--- src/rtl/systolic_pkg.sv ---
// Shared constants for the systolic array edge logic: default array size,
// lane-slice width and the flush counter width helper.
package systolic_pkg;

    localparam int SKEW_N          = 4;
    localparam int SKEW_DATA_WIDTH = 16;
    localparam int SKEW_LANE_W     = SKEW_DATA_WIDTH;

    // Counter must hold the value N itself, hence N+1 codes.
    function automatic int flush_cnt_width(input int n);
        return (n < 1) ? 1 : $clog2(n + 1);
    endfunction

    localparam int SKEW_FLUSH_W = flush_cnt_width(SKEW_N);

endpackage

--- src/rtl/skew_delay_line.sv ---
// Enabled shift register of STAGES words; output is the last stage.
// Used once per lane to build the diagonal skew in front of the array.
module skew_delay_line #(
    parameter int STAGES     = 1,
    parameter int DATA_WIDTH = 16
) (
    input  logic                  clk,
    input  logic                  reset_n,
    input  logic                  en,
    input  logic [DATA_WIDTH-1:0] d,
    output logic [DATA_WIDTH-1:0] q
);

    logic [DATA_WIDTH-1:0] stage_q [STAGES];
    logic [DATA_WIDTH-1:0] stage_d [STAGES];

    // NOTE: next-state starts as a copy of the current state so every path assigns it and no latch is inferred.
    always_comb begin
        stage_d = stage_q;
        if (en) begin
            stage_d[0] = d;
            for (int s = 1; s < STAGES; s++) begin
                stage_d[s] = stage_q[s - 1];
            end
        end
    end

    // NOTE: state registers use <= so all stages update from pre-edge values.
    always_ff @(posedge clk or negedge reset_n) begin
        if (!reset_n) begin
            for (int s = 0; s < STAGES; s++) begin
                stage_q[s] <= '0;
            end
        end else begin
            stage_q <= stage_d;
        end
    end

    assign q = stage_q[STAGES - 1];

endmodule

--- src/rtl/systolic_skew_feeder.sv ---
// Operand edge feeder: input FIFO, per-lane diagonal skew and PE pause line.
// Define SKEW_FLUSH_EN to honour in_last with a zero flush and tile_done pulse.
module systolic_skew_feeder
    import systolic_pkg::*;
#(
    parameter int N          = SKEW_N,
    parameter int DATA_WIDTH = SKEW_LANE_W,
    parameter int DEPTH      = 4
) (
    input  logic                       clk,
    input  logic                       reset_n,
    input  logic                       in_valid,
    output logic                       in_ready,
    input  logic [N*DATA_WIDTH-1:0]    in_data,
    input  logic                       in_last,
    output logic [N*DATA_WIDTH-1:0]    out_data,
    output logic                       out_pause,
    output logic                       tile_done,
    output logic [$clog2(DEPTH+1)-1:0] fifo_count
);

    localparam int VEC_W = N * DATA_WIDTH;
    localparam int CNT_W = $clog2(DEPTH + 1);
    localparam int PTR_W = (DEPTH > 1) ? $clog2(DEPTH) : 1;
`ifdef SKEW_FLUSH_EN
    localparam int ENTRY_W = VEC_W + 1;
    localparam int FC_W    = flush_cnt_width(N);
`else
    localparam int ENTRY_W = VEC_W;
`endif

    logic [ENTRY_W-1:0] mem_q [DEPTH];
    logic [ENTRY_W-1:0] mem_d [DEPTH];
    logic [PTR_W-1:0]   wr_ptr_q, wr_ptr_d;
    logic [PTR_W-1:0]   rd_ptr_q, rd_ptr_d;
    logic [CNT_W-1:0]   count_q, count_d;

    logic               push;
    logic               pop;
    logic               adv;
    logic [ENTRY_W-1:0] head;
    logic [ENTRY_W-1:0] wr_entry;
    logic [VEC_W-1:0]   skew_in;

    function automatic logic [PTR_W-1:0] ptr_inc(input logic [PTR_W-1:0] p);
        return (p == PTR_W'(DEPTH - 1)) ? '0 : p + PTR_W'(1);
    endfunction

    assign in_ready   = (count_q != CNT_W'(DEPTH));
    assign push       = in_valid && in_ready;
    assign head       = mem_q[rd_ptr_q];
    assign fifo_count = count_q;
    assign out_pause  = !adv;

`ifdef SKEW_FLUSH_EN
    logic [FC_W-1:0] flush_cnt_q, flush_cnt_d;
    logic            head_last;

    assign wr_entry  = {in_last, in_data};
    assign head_last = head[ENTRY_W-1];
    assign adv       = (flush_cnt_q != '0) || (count_q != '0);
    // A pending flush wins over the next tile, so pop only when no flush is left.
    assign pop       = adv && (flush_cnt_q == '0);
    assign tile_done = adv && (flush_cnt_q == FC_W'(1));
    assign skew_in   = pop ? head[VEC_W-1:0] : '0;

    always_comb begin
        flush_cnt_d = flush_cnt_q;
        if (adv) begin
            if (flush_cnt_q != '0) begin
                flush_cnt_d = flush_cnt_q - FC_W'(1);
            end else if (head_last) begin
                flush_cnt_d = FC_W'(N);
            end
        end
    end

    always_ff @(posedge clk or negedge reset_n) begin
        if (!reset_n) begin
            flush_cnt_q <= '0;
        end else begin
            flush_cnt_q <= flush_cnt_d;
        end
    end
`else
    logic unused_in_last;

    assign unused_in_last = in_last;
    assign wr_entry       = in_data;
    // Without flushing, the tail of a tile only moves when later vectors arrive.
    assign adv            = (count_q != '0);
    assign pop            = adv;
    assign tile_done      = 1'b0;
    assign skew_in        = head;
`endif

    always_comb begin
        mem_d    = mem_q;
        wr_ptr_d = wr_ptr_q;
        rd_ptr_d = rd_ptr_q;
        count_d  = count_q;
        if (push) begin
            mem_d[wr_ptr_q] = wr_entry;
            wr_ptr_d        = ptr_inc(wr_ptr_q);
        end
        if (pop) begin
            rd_ptr_d = ptr_inc(rd_ptr_q);
        end
        case ({push, pop})
            2'b10:   count_d = count_q + CNT_W'(1);
            2'b01:   count_d = count_q - CNT_W'(1);
            default: count_d = count_q;
        endcase
    end

    // NOTE: FIFO storage has no reset; count and pointers make stale entries unreachable.
    always_ff @(posedge clk) begin
        mem_q <= mem_d;
    end

    always_ff @(posedge clk or negedge reset_n) begin
        if (!reset_n) begin
            wr_ptr_q <= '0;
            rd_ptr_q <= '0;
            count_q  <= '0;
        end else begin
            wr_ptr_q <= wr_ptr_d;
            rd_ptr_q <= rd_ptr_d;
            count_q  <= count_d;
        end
    end

    for (genvar i = 0; i < N; i++) begin : g_lane
        skew_delay_line #(
            .STAGES     (i + 1),
            .DATA_WIDTH (DATA_WIDTH)
        ) u_delay (
            .clk     (clk),
            .reset_n (reset_n),
            .en      (adv),
            .d       (skew_in[i*DATA_WIDTH +: DATA_WIDTH]),
            .q       (out_data[i*DATA_WIDTH +: DATA_WIDTH])
        );
    end

endmodule

--- config.mk ---
export PLATFORM = asap7
export DESIGN_NAME = systolic_skew_feeder
export DESIGN_NICKNAME = d
export VERILOG_FILES = /design/src/rtl/systolic_pkg.sv /design/src/rtl/skew_delay_line.sv /design/src/rtl/systolic_skew_feeder.sv
export SDC_FILE = /design/constraint.sdc
export NUM_CORES = 1
export LEC_CHECK = 0
export BUFFER_PORTS_ARGS = -buffer_cell BUFx4_ASAP7_75t_R
export CAP_MARGIN = 25
export CORE_MARGIN = 1
export CORE_UTILIZATION = 60
export CORNER = TC
export CTS_BUF_LIST = BUFx8_ASAP7_75t_R
export DETAILED_ROUTE_END_ITERATION = 12
export HOLD_SLACK_MARGIN = 15.0
export PLACE_DENSITY = 0.89
export SLEW_MARGIN = 15
export SYNTH_ARGS = -nofsm -noshare
export SYNTH_HDL_FRONTEND = slang
export SYNTH_SLANG_ARGS = --single-unit
export TNS_END_PERCENT = 1
--- constraint.sdc ---
# times in ps, capacitances in fF
create_clock -name clk -period 275 [get_ports clk]
set_input_delay 13.75 -clock clk [delete_from_list [all_inputs] [get_ports clk]]
set_output_delay 13.75 -clock clk [all_outputs]
set_load 2 [all_outputs]
--- asap7_excerpts/config.mk ---
# Excerpt of asap7/config.mk
# A value set with ?= is a default, which the design's own settings replace.
export DONT_USE_CELLS          = *x1p*_ASAP7* *xp*_ASAP7*
export DONT_USE_CELLS          += SDF* ICG*
export PLACE_DENSITY ?= 0.60
export MIN_ROUTING_LAYER       ?= M2
export MIN_CLK_ROUTING_LAYER   ?= M4
export MAX_ROUTING_LAYER       ?= M7
--- asap7_excerpts/tech.lef ---
# Excerpt of asap7/lef/asap7_tech_1x_201209.lef
LAYER M1
  TYPE ROUTING ;
  DIRECTION VERTICAL ;
  PITCH 0.036 ;
  WIDTH 0.018 ;
END M1
LAYER M2
  TYPE ROUTING ;
  DIRECTION HORIZONTAL ;
  WIDTH 0.018 ;
  PITCH 0.045 0.036 ;
END M2
LAYER M3
  TYPE ROUTING ;
  DIRECTION VERTICAL ;
  PITCH 0.036 ;
  WIDTH 0.018 ;
END M3
LAYER M4
  TYPE ROUTING ;
  DIRECTION HORIZONTAL ;
  PITCH 0.048 ;
  WIDTH 0.024 ;
END M4
LAYER M5
  TYPE ROUTING ;
  DIRECTION VERTICAL ;
  PITCH 0.048 ;
  WIDTH 0.024 ;
END M5
LAYER M6
  TYPE ROUTING ;
  DIRECTION HORIZONTAL ;
  PITCH 0.064 ;
  WIDTH 0.032 ;
END M6
LAYER M7
  TYPE ROUTING ;
  DIRECTION VERTICAL ;
  PITCH 0.064 ;
  WIDTH 0.032 ;
  TYPE ROUTING ;
  DIRECTION VERTICAL ;
END M7
# Excerpt of asap7/lef/asap7sc7p5t_28_R_1x_220121a.lef
SITE asap7sc7p5t
  CLASS CORE ;
  SIZE 0.054 BY 0.270 ;
END asap7sc7p5t
--- asap7_excerpts/setRC.tcl ---
# Excerpt of asap7/setRC.tcl
# kohm/um and fF/um, for estimates until the routed wires are extracted.
set_layer_rc -layer M2 -resistance 4.62311E-02 -capacitance 1.84542E-01
set_layer_rc -layer M3 -resistance 3.63251E-02 -capacitance 1.53955E-01
set_layer_rc -layer M4 -resistance 2.03083E-02 -capacitance 1.89434E-01
set_layer_rc -layer M5 -resistance 1.93005E-02 -capacitance 1.71593E-01
set_layer_rc -layer M6 -resistance 1.18619E-02 -capacitance 1.76146E-01
set_layer_rc -layer M7 -resistance 1.25311E-02 -capacitance 1.47030E-01
set_wire_rc -signal -resistance 3.23151E-02 -capacitance 1.73323E-01
set_wire_rc -clock -resistance 5.13971E-02 -capacitance 1.44549E-01
--- asap7_excerpts/cells.lib ---
/* Parts of the Liberty data used for synthesis and timing (excerpt, values as in the source).
   Cells: for some kinds of gate, the type with the most total area after synthesis (run 1). It also
   covers part of the worst setup path after layout (run 1). Some of that path's arcs have their
   delay table, with only the index points near the path's slews and loads. Of an arc's conditions,
   only those that set its delay on the path are kept. Further tables are examples, with their first
   few index points only. All files have the units and conditions of the first. Other cells,
   attributes and tables are omitted. */
/* asap7/lib/NLDM/asap7sc7p5t_AO_RVT_TT_nldm_211120.lib.gz */
library (asap7sc7p5t_AO_RVT_TT_nldm_211120) {
  delay_model : table_lookup;
  capacitive_load_unit (1,ff);
  leakage_power_unit : "1pW";
  time_unit : "1ps";
  voltage_unit : "1V";
  nom_temperature : 25;
  nom_voltage : 0.7;
  operating_conditions (PVT_0P7V_25C) {
    process : 1;
    temperature : 25;
    voltage : 0.7;
  }
  cell (AO21x1_ASAP7_75t_R) {
    area : 0.08748;
    leakage_power () {
      value : 121.333;
    }
    pin (Y) {
      direction : output;
      function : "(A1 * A2) + (B)";
    }
    pin (A1) {
      direction : input;
      capacitance : 0.556025;
    }
    pin (A2) {
      direction : input;
      capacitance : 0.57002;
    }
    pin (B) {
      direction : input;
      capacitance : 0.570737;
    }
  }
}
/* asap7/lib/NLDM/asap7sc7p5t_INVBUF_RVT_TT_nldm_220122.lib.gz */
library (asap7sc7p5t_INVBUF_RVT_TT_nldm_211120) {
  lu_table_template (delay_template_7x7_x1) {
    variable_1 : input_net_transition;
    variable_2 : total_output_net_capacitance;
  }
  cell (BUFx3_ASAP7_75t_R) {
    area : 0.08748;
    pin (Y) {
      direction : output;
      function : "A";
      timing () {
        related_pin : "A";
        timing_sense : positive_unate;
        timing_type : combinational;
        cell_fall (delay_template_7x7_x1) {
          index_1 ("10, 20");
          index_2 ("1.44, 2.88, 5.76, 11.52");
          values ( \
            "18.3329, 20.5664, 24.3236, 30.9962", \
            "22.0225, 24.2364, 27.9728, 34.4761" \
          );
        }
      }
    }
    pin (A) {
      direction : input;
      capacitance : 0.62959;
    }
  }
  cell (BUFx6f_ASAP7_75t_R) {
    area : 0.1458;
    pin (Y) {
      direction : output;
      function : "A";
      timing () {
        related_pin : "A";
        timing_sense : positive_unate;
        timing_type : combinational;
        cell_fall (delay_template_7x7_x1) {
          index_1 ("10, 20, 40");
          index_2 ("5.76, 11.52, 23.04");
          values ( \
            "19.9362, 23.7036, 30.4251", \
            "23.4789, 27.2467, 33.9522", \
            "29.6023, 33.501, 40.2615" \
          );
        }
      }
    }
    pin (A) {
      direction : input;
      capacitance : 1.20287;
    }
  }
}
/* asap7/lib/NLDM/asap7sc7p5t_OA_RVT_TT_nldm_211120.lib.gz */
library (asap7sc7p5t_OA_RVT_TT_nldm_211120) {
  lu_table_template (delay_template_7x7_x1) {
    variable_1 : input_net_transition;
    variable_2 : total_output_net_capacitance;
  }
  cell (OA211x2_ASAP7_75t_R) {
    area : 0.11664;
    leakage_power () {
      value : 158.446;
    }
    pin (Y) {
      direction : output;
      function : "(A1 * B * C) + (A2 * B * C)";
    }
    pin (A1) {
      direction : input;
      capacitance : 0.488092;
    }
    pin (A2) {
      direction : input;
      capacitance : 0.516908;
    }
    pin (B) {
      direction : input;
      capacitance : 0.393812;
    }
    pin (C) {
      direction : input;
      capacitance : 0.404454;
    }
  }
  cell (OA21x2_ASAP7_75t_R) {
    area : 0.10206;
    pin (Y) {
      direction : output;
      function : "(A1 * B) + (A2 * B)";
      timing () {
        related_pin : "B";
        timing_sense : positive_unate;
        timing_type : combinational;
        when : "(A1 * !A2)";
        cell_rise (delay_template_7x7_x1) {
          index_1 ("20, 40");
          index_2 ("1.44, 2.88");
          values ( \
            "25.2324, 28.9025", \
            "29.2952, 33.0099" \
          );
        }
      }
    }
    pin (A1) {
      direction : input;
      capacitance : 0.554684;
    }
    pin (A2) {
      direction : input;
      capacitance : 0.584891;
    }
    pin (B) {
      direction : input;
      capacitance : 0.572654;
    }
  }
}
/* asap7/lib/NLDM/asap7sc7p5t_SEQ_RVT_TT_nldm_220123.lib */
library (asap7sc7p5t_SEQ_RVT_TT_nldm_220123) {
  lu_table_template (delay_template_7x7) {
    variable_1 : input_net_transition;
    variable_2 : total_output_net_capacitance;
  }
  power_lut_template (passive_power_template_7x1) {
    variable_1 : input_transition_time;
  }
  cell (DFFASRHQNx1_ASAP7_75t_R) {
    area : 0.37908;
    pin (QN) {
      direction : output;
      function : "IQN";
      timing () {
        related_pin : "CLK";
        timing_sense : non_unate;
        timing_type : rising_edge;
        cell_rise (delay_template_7x7) {
          index_1 ("10, 20, 40");
          index_2 ("2.88, 5.76");
          values ( \
            "66.7304, 80.8384", \
            "70.0939, 84.197", \
            "75.668, 89.7751" \
          );
        }
      }
    }
    pin (CLK) {
      direction : input;
      capacitance : 0.462899;
    }
    pin (D) {
      direction : input;
      capacitance : 0.561679;
    }
    pin (RESETN) {
      direction : input;
      capacitance : 0.73979;
    }
    pin (SETN) {
      direction : input;
      capacitance : 1.07945;
    }
    ff (IQN,IQNN) {
      clear : "!SETN";
      clocked_on : "CLK";
      next_state : "!D";
      preset : "!RESETN";
    }
  }
  cell (DFFHQNx1_ASAP7_75t_R) {
    area : 0.2916;
    leakage_power () {
      value : 229.737;
    }
    pin (QN) {
      direction : output;
      function : "IQN";
    }
    pin (CLK) {
      direction : input;
      capacitance : 0.474736;
      internal_power () {
        when : "(!D * !QN)";
        fall_power (passive_power_template_7x1) {
          index_1 ("5, 10, 20");
          values ( \
            "0.573837, 0.570405, 0.564506" \
          );
        }
      }
    }
    pin (D) {
      direction : input;
      capacitance : 0.558822;
    }
    ff (IQN,IQNN) {
      clocked_on : "CLK";
      next_state : "!D";
    }
  }
}
/* asap7/lib/NLDM/asap7sc7p5t_SIMPLE_RVT_TT_nldm_211120.lib.gz */
library (asap7sc7p5t_SIMPLE_RVT_TT_nldm_211120) {
  lu_table_template (delay_template_7x7_x1) {
    variable_1 : input_net_transition;
    variable_2 : total_output_net_capacitance;
  }
  power_lut_template (power_template_7x7_x1) {
    variable_1 : input_transition_time;
    variable_2 : total_output_net_capacitance;
  }
  cell (NAND2x1_ASAP7_75t_R) {
    area : 0.08748;
    leakage_power () {
      value : 91.2355;
    }
    pin (Y) {
      direction : output;
      function : "(!A) + (!B)";
      internal_power () {
        related_pin : "B";
        rise_power (power_template_7x7_x1) {
          index_1 ("5, 10, 20");
          index_2 ("0.72, 1.44");
          values ( \
            "0.193895, 0.201608", \
            "0.186267, 0.19231", \
            "0.178721, 0.183319" \
          );
        }
      }
    }
    pin (A) {
      direction : input;
      capacitance : 0.990183;
    }
    pin (B) {
      direction : input;
      capacitance : 0.990331;
    }
  }
  cell (NAND2x2_ASAP7_75t_R) {
    area : 0.1458;
    pin (Y) {
      direction : output;
      function : "(!A) + (!B)";
      timing () {
        related_pin : "B";
        timing_sense : negative_unate;
        timing_type : combinational;
        cell_fall (delay_template_7x7_x1) {
          index_1 ("40, 80, 160");
          index_2 ("1.44, 2.88");
          values ( \
            "13.0418, 17.0663", \
            "16.1875, 21.5632", \
            "19.5109, 26.8865" \
          );
        }
      }
    }
    pin (A) {
      direction : input;
      capacitance : 1.92205;
    }
    pin (B) {
      direction : input;
      capacitance : 2.03952;
    }
  }
  cell (OR2x6_ASAP7_75t_R) {
    area : 0.17496;
    pin (Y) {
      direction : output;
      function : "(A) + (B)";
      timing () {
        related_pin : "A";
        timing_sense : positive_unate;
        timing_type : combinational;
        cell_fall (delay_template_7x7_x1) {
          index_1 ("10, 20, 40");
          index_2 ("2.88, 5.76");
          values ( \
            "26.7125, 29.6136", \
            "29.6756, 32.5145", \
            "36.1893, 39.0127" \
          );
        }
      }
    }
    pin (A) {
      direction : input;
      capacitance : 1.01676;
    }
    pin (B) {
      direction : input;
      capacitance : 1.00292;
    }
  }
}
# Cells and area after synthesis (run 1), for the excerpt's cell types

Cells by type:

| library cell     | number | area (sq um) |
|---|---|---|
| DFFHQNx1         | 256    | 74.650 |
| DFFASRHQNx1      | 167    | 63.306 |
| NAND2x1          | 209    | 18.283 |
| AO21x1           | 202    | 17.671 |
| OA211x2          | 132    | 15.396 |
| OA21x2           | 146    | 14.901 |
| BUFx3            | 31     | 2.712 |
| BUFx6f           | 15     | 2.187 |
| NAND2x2          | 1      | 0.146 |
| other types (19) | 821    | 67.972 |
| total            | 1,980  | 277.224 |

# Slew, load and delay along the final worst setup path (run 1)

With extracted wires. A load is pins plus wire; the timer also models wire resistance, so a delay can differ from the table's value at that load.

Path type: reg2reg
Launch clock arrival: 85.7 ps

Arc by arc:

| library cell | timing arc | transitions  | wire delay to the input (ps) | input slew (ps) | output load (fF) | cell delay (ps) | output arrival (ps) |
|---|---|---|---|---|---|---|---|
| DFFASRHQNx1  | CLK -> QN  | rise -> rise | 0.0                          | 15.9            | 2.95             | 69.0            | 154.7 |
| NAND2x2      | B -> Y     | rise -> fall | 0.2                          | 40.3            | 2.24             | 15.2            | 170.1 |
| OR2x6        | A -> Y     | fall -> fall | 0.3                          | 17.8            | 5.42             | 31.3            | 201.7 |
| BUFx3        | A -> Y     | fall -> fall | 0.3                          | 14.7            | 4.70             | 24.2            | 226.1 |
| BUFx3        | A -> Y     | fall -> fall | 0.6                          | 16.6            | 11.14            | 30.0            | 256.7 |
| BUFx6f       | A -> Y     | fall -> fall | 4.8                          | 35.9            | 20.00            | 35.2            | 296.7 |
| NAND2x1      | B -> Y     | fall -> rise | 4.2                          | 33.4            | 0.89             | 17.3            | 318.2 |
| OA21x2       | B -> Y     | rise -> rise | 0.1                          | 21.4            | 0.91             | 24.1            | 342.4 |

Data arrival time: 342.5 ps
Data required time: 342.8 ps
Slack: 0.3 ps

==> flow_summary.yaml, run 1 <==
yosys:
  ys_types: 28
  ys_ff_latch: 423
  ys_seq_area_share_pct: 49.8
  netlist_instances: 1980
  yosys_warnings: 1
  async_reset_ff_share_pct: 39.5
  syn_area_um2: 277
  synth.avg_cell_area_um2: 0.140
  ys.flop_type: "DFFHQNx1"
final_layout:
  drive_gt1_share_pct: 36.3
  fin_cells: 2671
  syn_to_final_growth_pct: 17.4
  postLayoutCoreUtil_pct: 71.2
  antennaDiodeCount: 0
  nNetsFinal: 2542
  final_cell_mix: "BUFx2 (267), INVx1 (261), DFFHQNx1 (256), NAND2x1 (208), AO21x1 (202)"
  layout_commonest_cell: "BUFx2"
routing:
  dr.pass1.iters: 4
  drc: 0
  wl_per_cell_um: 2.05
  num_vias: 18800
  ant_nets: 0
  wirelength_um: 5470
  vias_per_cell: 7.03
  dr_wl_m3_um: 2730
  wl_m2_um: 1910
  routed-wl-m4_um: 671
  dr.max_layer_used: "M5"
  drt_iter0_drc: 412
floorplan:
  die_w_um: 23.5
  coreArea_um2: 457
  die_area_um2: 552
  die_h_um: 23.5
  io_pins: 138
  start_util_pct: 60.6
  rows: 79
run:
  max_cap_violations: 0
grt:
  grt_max_degree: 87
  grt_pass1_vias: 17700
  grt_first_pass_wirelength_um: 8790
  grt_util_all_layers_pct: 12.0
  grt.overflow.total: 0
timing:
  finClkSkew_ps: 5.61
  fin_crit_sh_pct: 99.9
  rsz0062_at_grt: "yes"
  fin_crit_ps: 275
  final-hold-violation-count: 0
  fmaxAchievable_mhz: 3640
  slew_headroom_pct: 49.0
  finalSetupViolations: 0
  drv_slew: 0
  hold_ws_ps: 19.0
  tightest_slew_ps: 163
setup_path:
  start_kind: "flip-flop"
  r2r_start: "fifo_count[0]"
  cp_data_arrival_time_ps: 343
  crit_fanout: 23
  criticalPathCategory: "flip-flop to flip-flop"
  required_ps: 343
  end_kind: "flip-flop"
  setup.worst_path.start: "fifo_count[0]"
power_and_ir_drop:
  leakage_uw: 0.250
  report.power.total_uw: 9330
  p_per_area_nw_per_um2: 28600
  ir_worst_vdd_v: 0.0122
cts:
  root_buffer: "BUFx8"
  clkSlewWorstSetupHoldPaths_ps: 16
  htree_levels: 2
  cts.sinks: 423
  insertion_delay_ps: 87
  cts_made_buffers: 47
  cts_tree: "done"
  cts_max_path_buffers: 3
hold_path:
  hold_path_class: "primary input to asynchronous set/reset pin"
placement:
  hpwl_um: 3320
  gp_congestion: 0.553
  dp_cells: 2306
  io_buffers: 135
outcome:
  status: "finished clean"
[what timing repair did]
item                       in CTS  in global routing
hold buffers                  268                  0
gates cloned                    1                  0
setup endpoints to repair       1                165
hold endpoints to repair      426                  0
setup buffers                   7                  1
pin swaps                       2                  1
[layout make-up]
cell class | count | area (um2)
well taps | 158 | 4.61
repair buffers | 474 | 43.3
clock inverters | 29 | 1.50
clock buffers | 59 | 10.3
flip-flops and latches | 423 | 138
tie cells | 168 | 7.35
repair inverters | 1 | 0.0875
inverters | 248 | 11.0
multi-input cells | 1111 | 109
fillers | 2010 | 132
[critical path: stages (launching register included)]
cell and delay, ps:
DFFASRHQNx1 69, NAND2x2 15, OR2x6 31, BUFx3 24, BUFx3 30, BUFx6f 35
NAND2x1 17, OA21x2 24
[synth_stat cells (12+ instances only)]
cell,instances,share of area (%)
OR3x1,64,2.0
BUFx6f,15,0.79
AOI21x1,144,6.1
BUFx2,123,3.2
OA21x2,146,5.4
AO21x2,56,2.1
AND2x4,12,0.63
BUFx12f,14,1.3
NAND2x1,209,6.6
DFFHQNx1,256,27
BUFx3,31,0.98
DFFASRHQNx1,167,23
INVx1,246,3.9
OA211x2,132,5.6
AO21x1,202,6.4
NOR2x1,130,4.1
[layer usage]
| metal | up-vias | GRT usage, % |
|---|---|---|
| M1 | 7225 | - |
| M2 | 10200 | 28.5 |
| M3 | 1260 | 25.0 |
| M4 | 140 | 2.20 |
| M5 | 0 | 2.75 |
| M6 | 0 | 0 |
| M7 | - | 0 |
[power by group]
part / switching [uW] / internal, uW / leakage (uW)
clock: 637 / 746 / 0.0152
sequential: 628 / 3380 / 0.0903
combinational: 1840 / 2100 / 0.144
[path summary, 6_finish.rpt]
| kind | to | slack (ps) | depth (start not counted) |
|---|---|---|---|
| max reg2reg | g_lane[2].u_delay.q[0] | 0.3 | 7 |
| max | g_lane[2].u_delay.q[0] | 0.3 | 7 |
| min reg2reg | g_lane[3].u_delay.stage_q[17] | 56 | 1 |
| max in group asynchronous | g_lane[2].u_delay.stage_q[22] | 169 | 7 |
| min | g_lane[1].u_delay.q[3] | 19 | 6 |
| min in group clk | mem_q[22] | 28 | 6 |
[sequential cells by signal, indices dropped and copies added, names as in the netlist]
signal,count
g_lane.u_delay.q,64
fifo_count,3
g_lane.u_delay.stage_q,96
wr_ptr_q,2
mem_q,256
rd_ptr_q,2
[stage by stage]
| step | TNS (ps) | area [um2] | setup slack, ps |
|---|---|---|---|
| 2_1_floorplan | 0 | 284 | 21.3 |
| 3_3_place_gp | 0 | 292 | 10.7 |
| 3_5_place_dp | 0 | 292 | 4.14 |
| 4_1_cts | 0 | 325 | 1.31 |
| 5_1_grt | -37.3 | 326 | -6.74 |
| 6_report | 0 | 326 | 0.290 |
[logic make-up (layout without fill, tap and decap cells)]
family          after synthesis  after routing  share of synthesized area, %
simple gates                427            427                          13.7
buf+inv                     444            811                          10.8
xor+xnor                      4              4                         0.237
flops                       423            423                          49.8
other cells                   2            168                        0.0316
compound gates              680            680                          25.4
No activity file was read; power rests on OpenSTA's default activity.
==> run 2: changes to the inputs <==
- RECOVER_POWER: default -> 25
- clock period: 275 -> 260 ps (I/O delays scaled with it)
==> flow_summary.yaml, run 2 (synthesized netlist as in run 1, its figures left out) <==
floorplan:
  start_util_pct: 60.6
  coreArea_um2: 457
  die_w_um: 23.5
  die_h_um: 23.5
  rows: 79
  die_area_um2: 552
  io_pins: 138
setup_path:
  path_cells: "BUFx12 -> NAND2x1 -> OA211x2 -> OR3x1 -> OA21x2"
  criticalPathCategory: "flip-flop to flip-flop"
  end_kind: "flip-flop"
  critPathMaxStageDelay_ps: 68
  worst_path_max_delay_cell: "DFFASRHQNx1"
  crit_fanout: 72
  cp_data_arrival_time_ps: 344
  required_ps: 329
  start_kind: "flip-flop"
run:
  max_cap_violations: 0
grt:
  grt_max_degree: 73
  grt_pass1_vias: 17400
  grt.overflow.total: 0
  grt_util_all_layers_pct: 11.9
  grt_first_pass_wirelength_um: 8720
final_layout:
  fin_area_um2: 326
  final_cell_mix: "INVx1 (268), BUFx2 (266), DFFHQNx1 (256), NAND2x1 (204), AO21x1 (202)"
  nNetsFinal: 2542
  fill_cells: 1991
  multiInputGateArea_um2: 110
  syn_to_final_growth_pct: 17.8
  layout_commonest_cell: "INVx1"
  largest_reg_flops: 256
  regArea_um2: 138
  antennaDiodeCount: 0
  regMostFlops: "mem_q"
  drive_gt1_share_pct: 36.2
routing:
  drt_iter0_drc: 511
  routed-wl-m4_um: 708
  wl_m2_um: 1900
  vias_per_cell: 7.07
  drc: 0
  wirelength_um: 5490
  ant_nets: 0
  dr.pass1.iters: 4
  wl_per_cell_um: 2.05
  dr_wl_m3_um: 2740
  num_vias: 18900
cts:
  root_buffer: "BUFx8"
  cts.sinks: 423
  insertion_delay_ps: 87
  clkSlewWorstSetupHoldPaths_ps: 15
  cts_max_path_buffers: 3
  cts_tree: "done"
  cts_made_buffers: 49
  htree_levels: 2
timing:
  hold_ws_ps: 11.1
  fin_crit_sh_pct: 106
  finalSetupViolations: 55
  setup_ws_ps: -14.8
  final-hold-violation-count: 0
  fmaxAchievable_mhz: 3640
  finClkSkew_ps: 5.47
  rsz0062_at_grt: "yes"
  tightest_slew_ps: 252
  fin_crit_ps: 275
  drv_slew: 0
  slew_headroom_pct: 21.2
outcome:
  violations: "setup timing"
  status: "finished with violations"
placement:
  hpwl_um: 3340
  dpl_cell_area_um2: 293
  io_buffers: 135
  gp_congestion: 0.546
power_and_ir_drop:
  ir_worst_vdd_v: 0.0132
  p_per_area_nw_per_um2: 30200
  leakage_uw: 0.252
hold_path:
  hold_path_class: "primary input to asynchronous set/reset pin"
run 2: area by class of cell:
cell class,count,area share (%)
tap,158,1.41
multi-input combinational,1111,33.6
inverter,248,3.39
sequential,423,42.3
tie,168,2.25
clock buffer,57,3.06
clock inverter,32,0.478
timing repair buffer,473,13.5
run 2: path summary, 6_finish.rpt:
path,start,end,slack (ps),cells after the start
min reg2reg,g_lane[3].u_delay.stage_q[41],g_lane[3].u_delay.stage_q[25],56,1
min,reset_n,g_lane[3].u_delay.q[7],11,4
max,rd_ptr_q[0],g_lane[3].u_delay.stage_q[58],-15,5
max in group asynchronous,reset_n,g_lane[2].u_delay.q[12],96,5
min in group clk,in_valid,wr_ptr_q[0],23,5
max reg2reg,rd_ptr_q[0],g_lane[3].u_delay.stage_q[58],-15,5
run 2: critical path, delay by kind of cell (launching register included):
| kind | cells | cell delay (ps) |
|---|---|---|
| compound gates | 2 | 55 |
| buf+inv | 1 | 42 |
| flops | 1 | 68 |
| simple gates | 2 | 56 |
run 2: per-layer routing:
metal	track usage (%)	share of wire, %
M7	0	0.018
M6	0	0
M5	2.26	2.4
M3	24.7	50
M4	2.61	13
M2	28.5	35
run 2: where the power goes:
part	total, uW	leakage [uW]	internal, uW	switching [uW]
sequential	4240	0.0903	3570	668
clock	1440	0.0147	764	673
combinational	4180	0.147	2230	1950
total	9860	0.252	6570	3290
run 2: what timing repair did:
action	in CTS	in global routing
setup buffers	5	3
hold endpoints to repair	426	0
pin swaps	2	3
resized for setup	11	32
gates cloned	1	1
endpoints found under the setup margin	7	247
hold buffers	263	0
run 2: stage by stage:
stage	worst slack, ps	TNS, ps	cells	utilization [%]	power, uW
floorplan	6.26	0	2146	-	7840
global placement	4.48	0	2308	64.0	8220
detailed placement	-1.97	-7.68	2308	64.0	8310
CTS	-7.45	-8.75	2666	70.9	9780
global route	-18.5	-790	2670	71.4	10200
finish	-14.8	-173	2670	71.4	9860
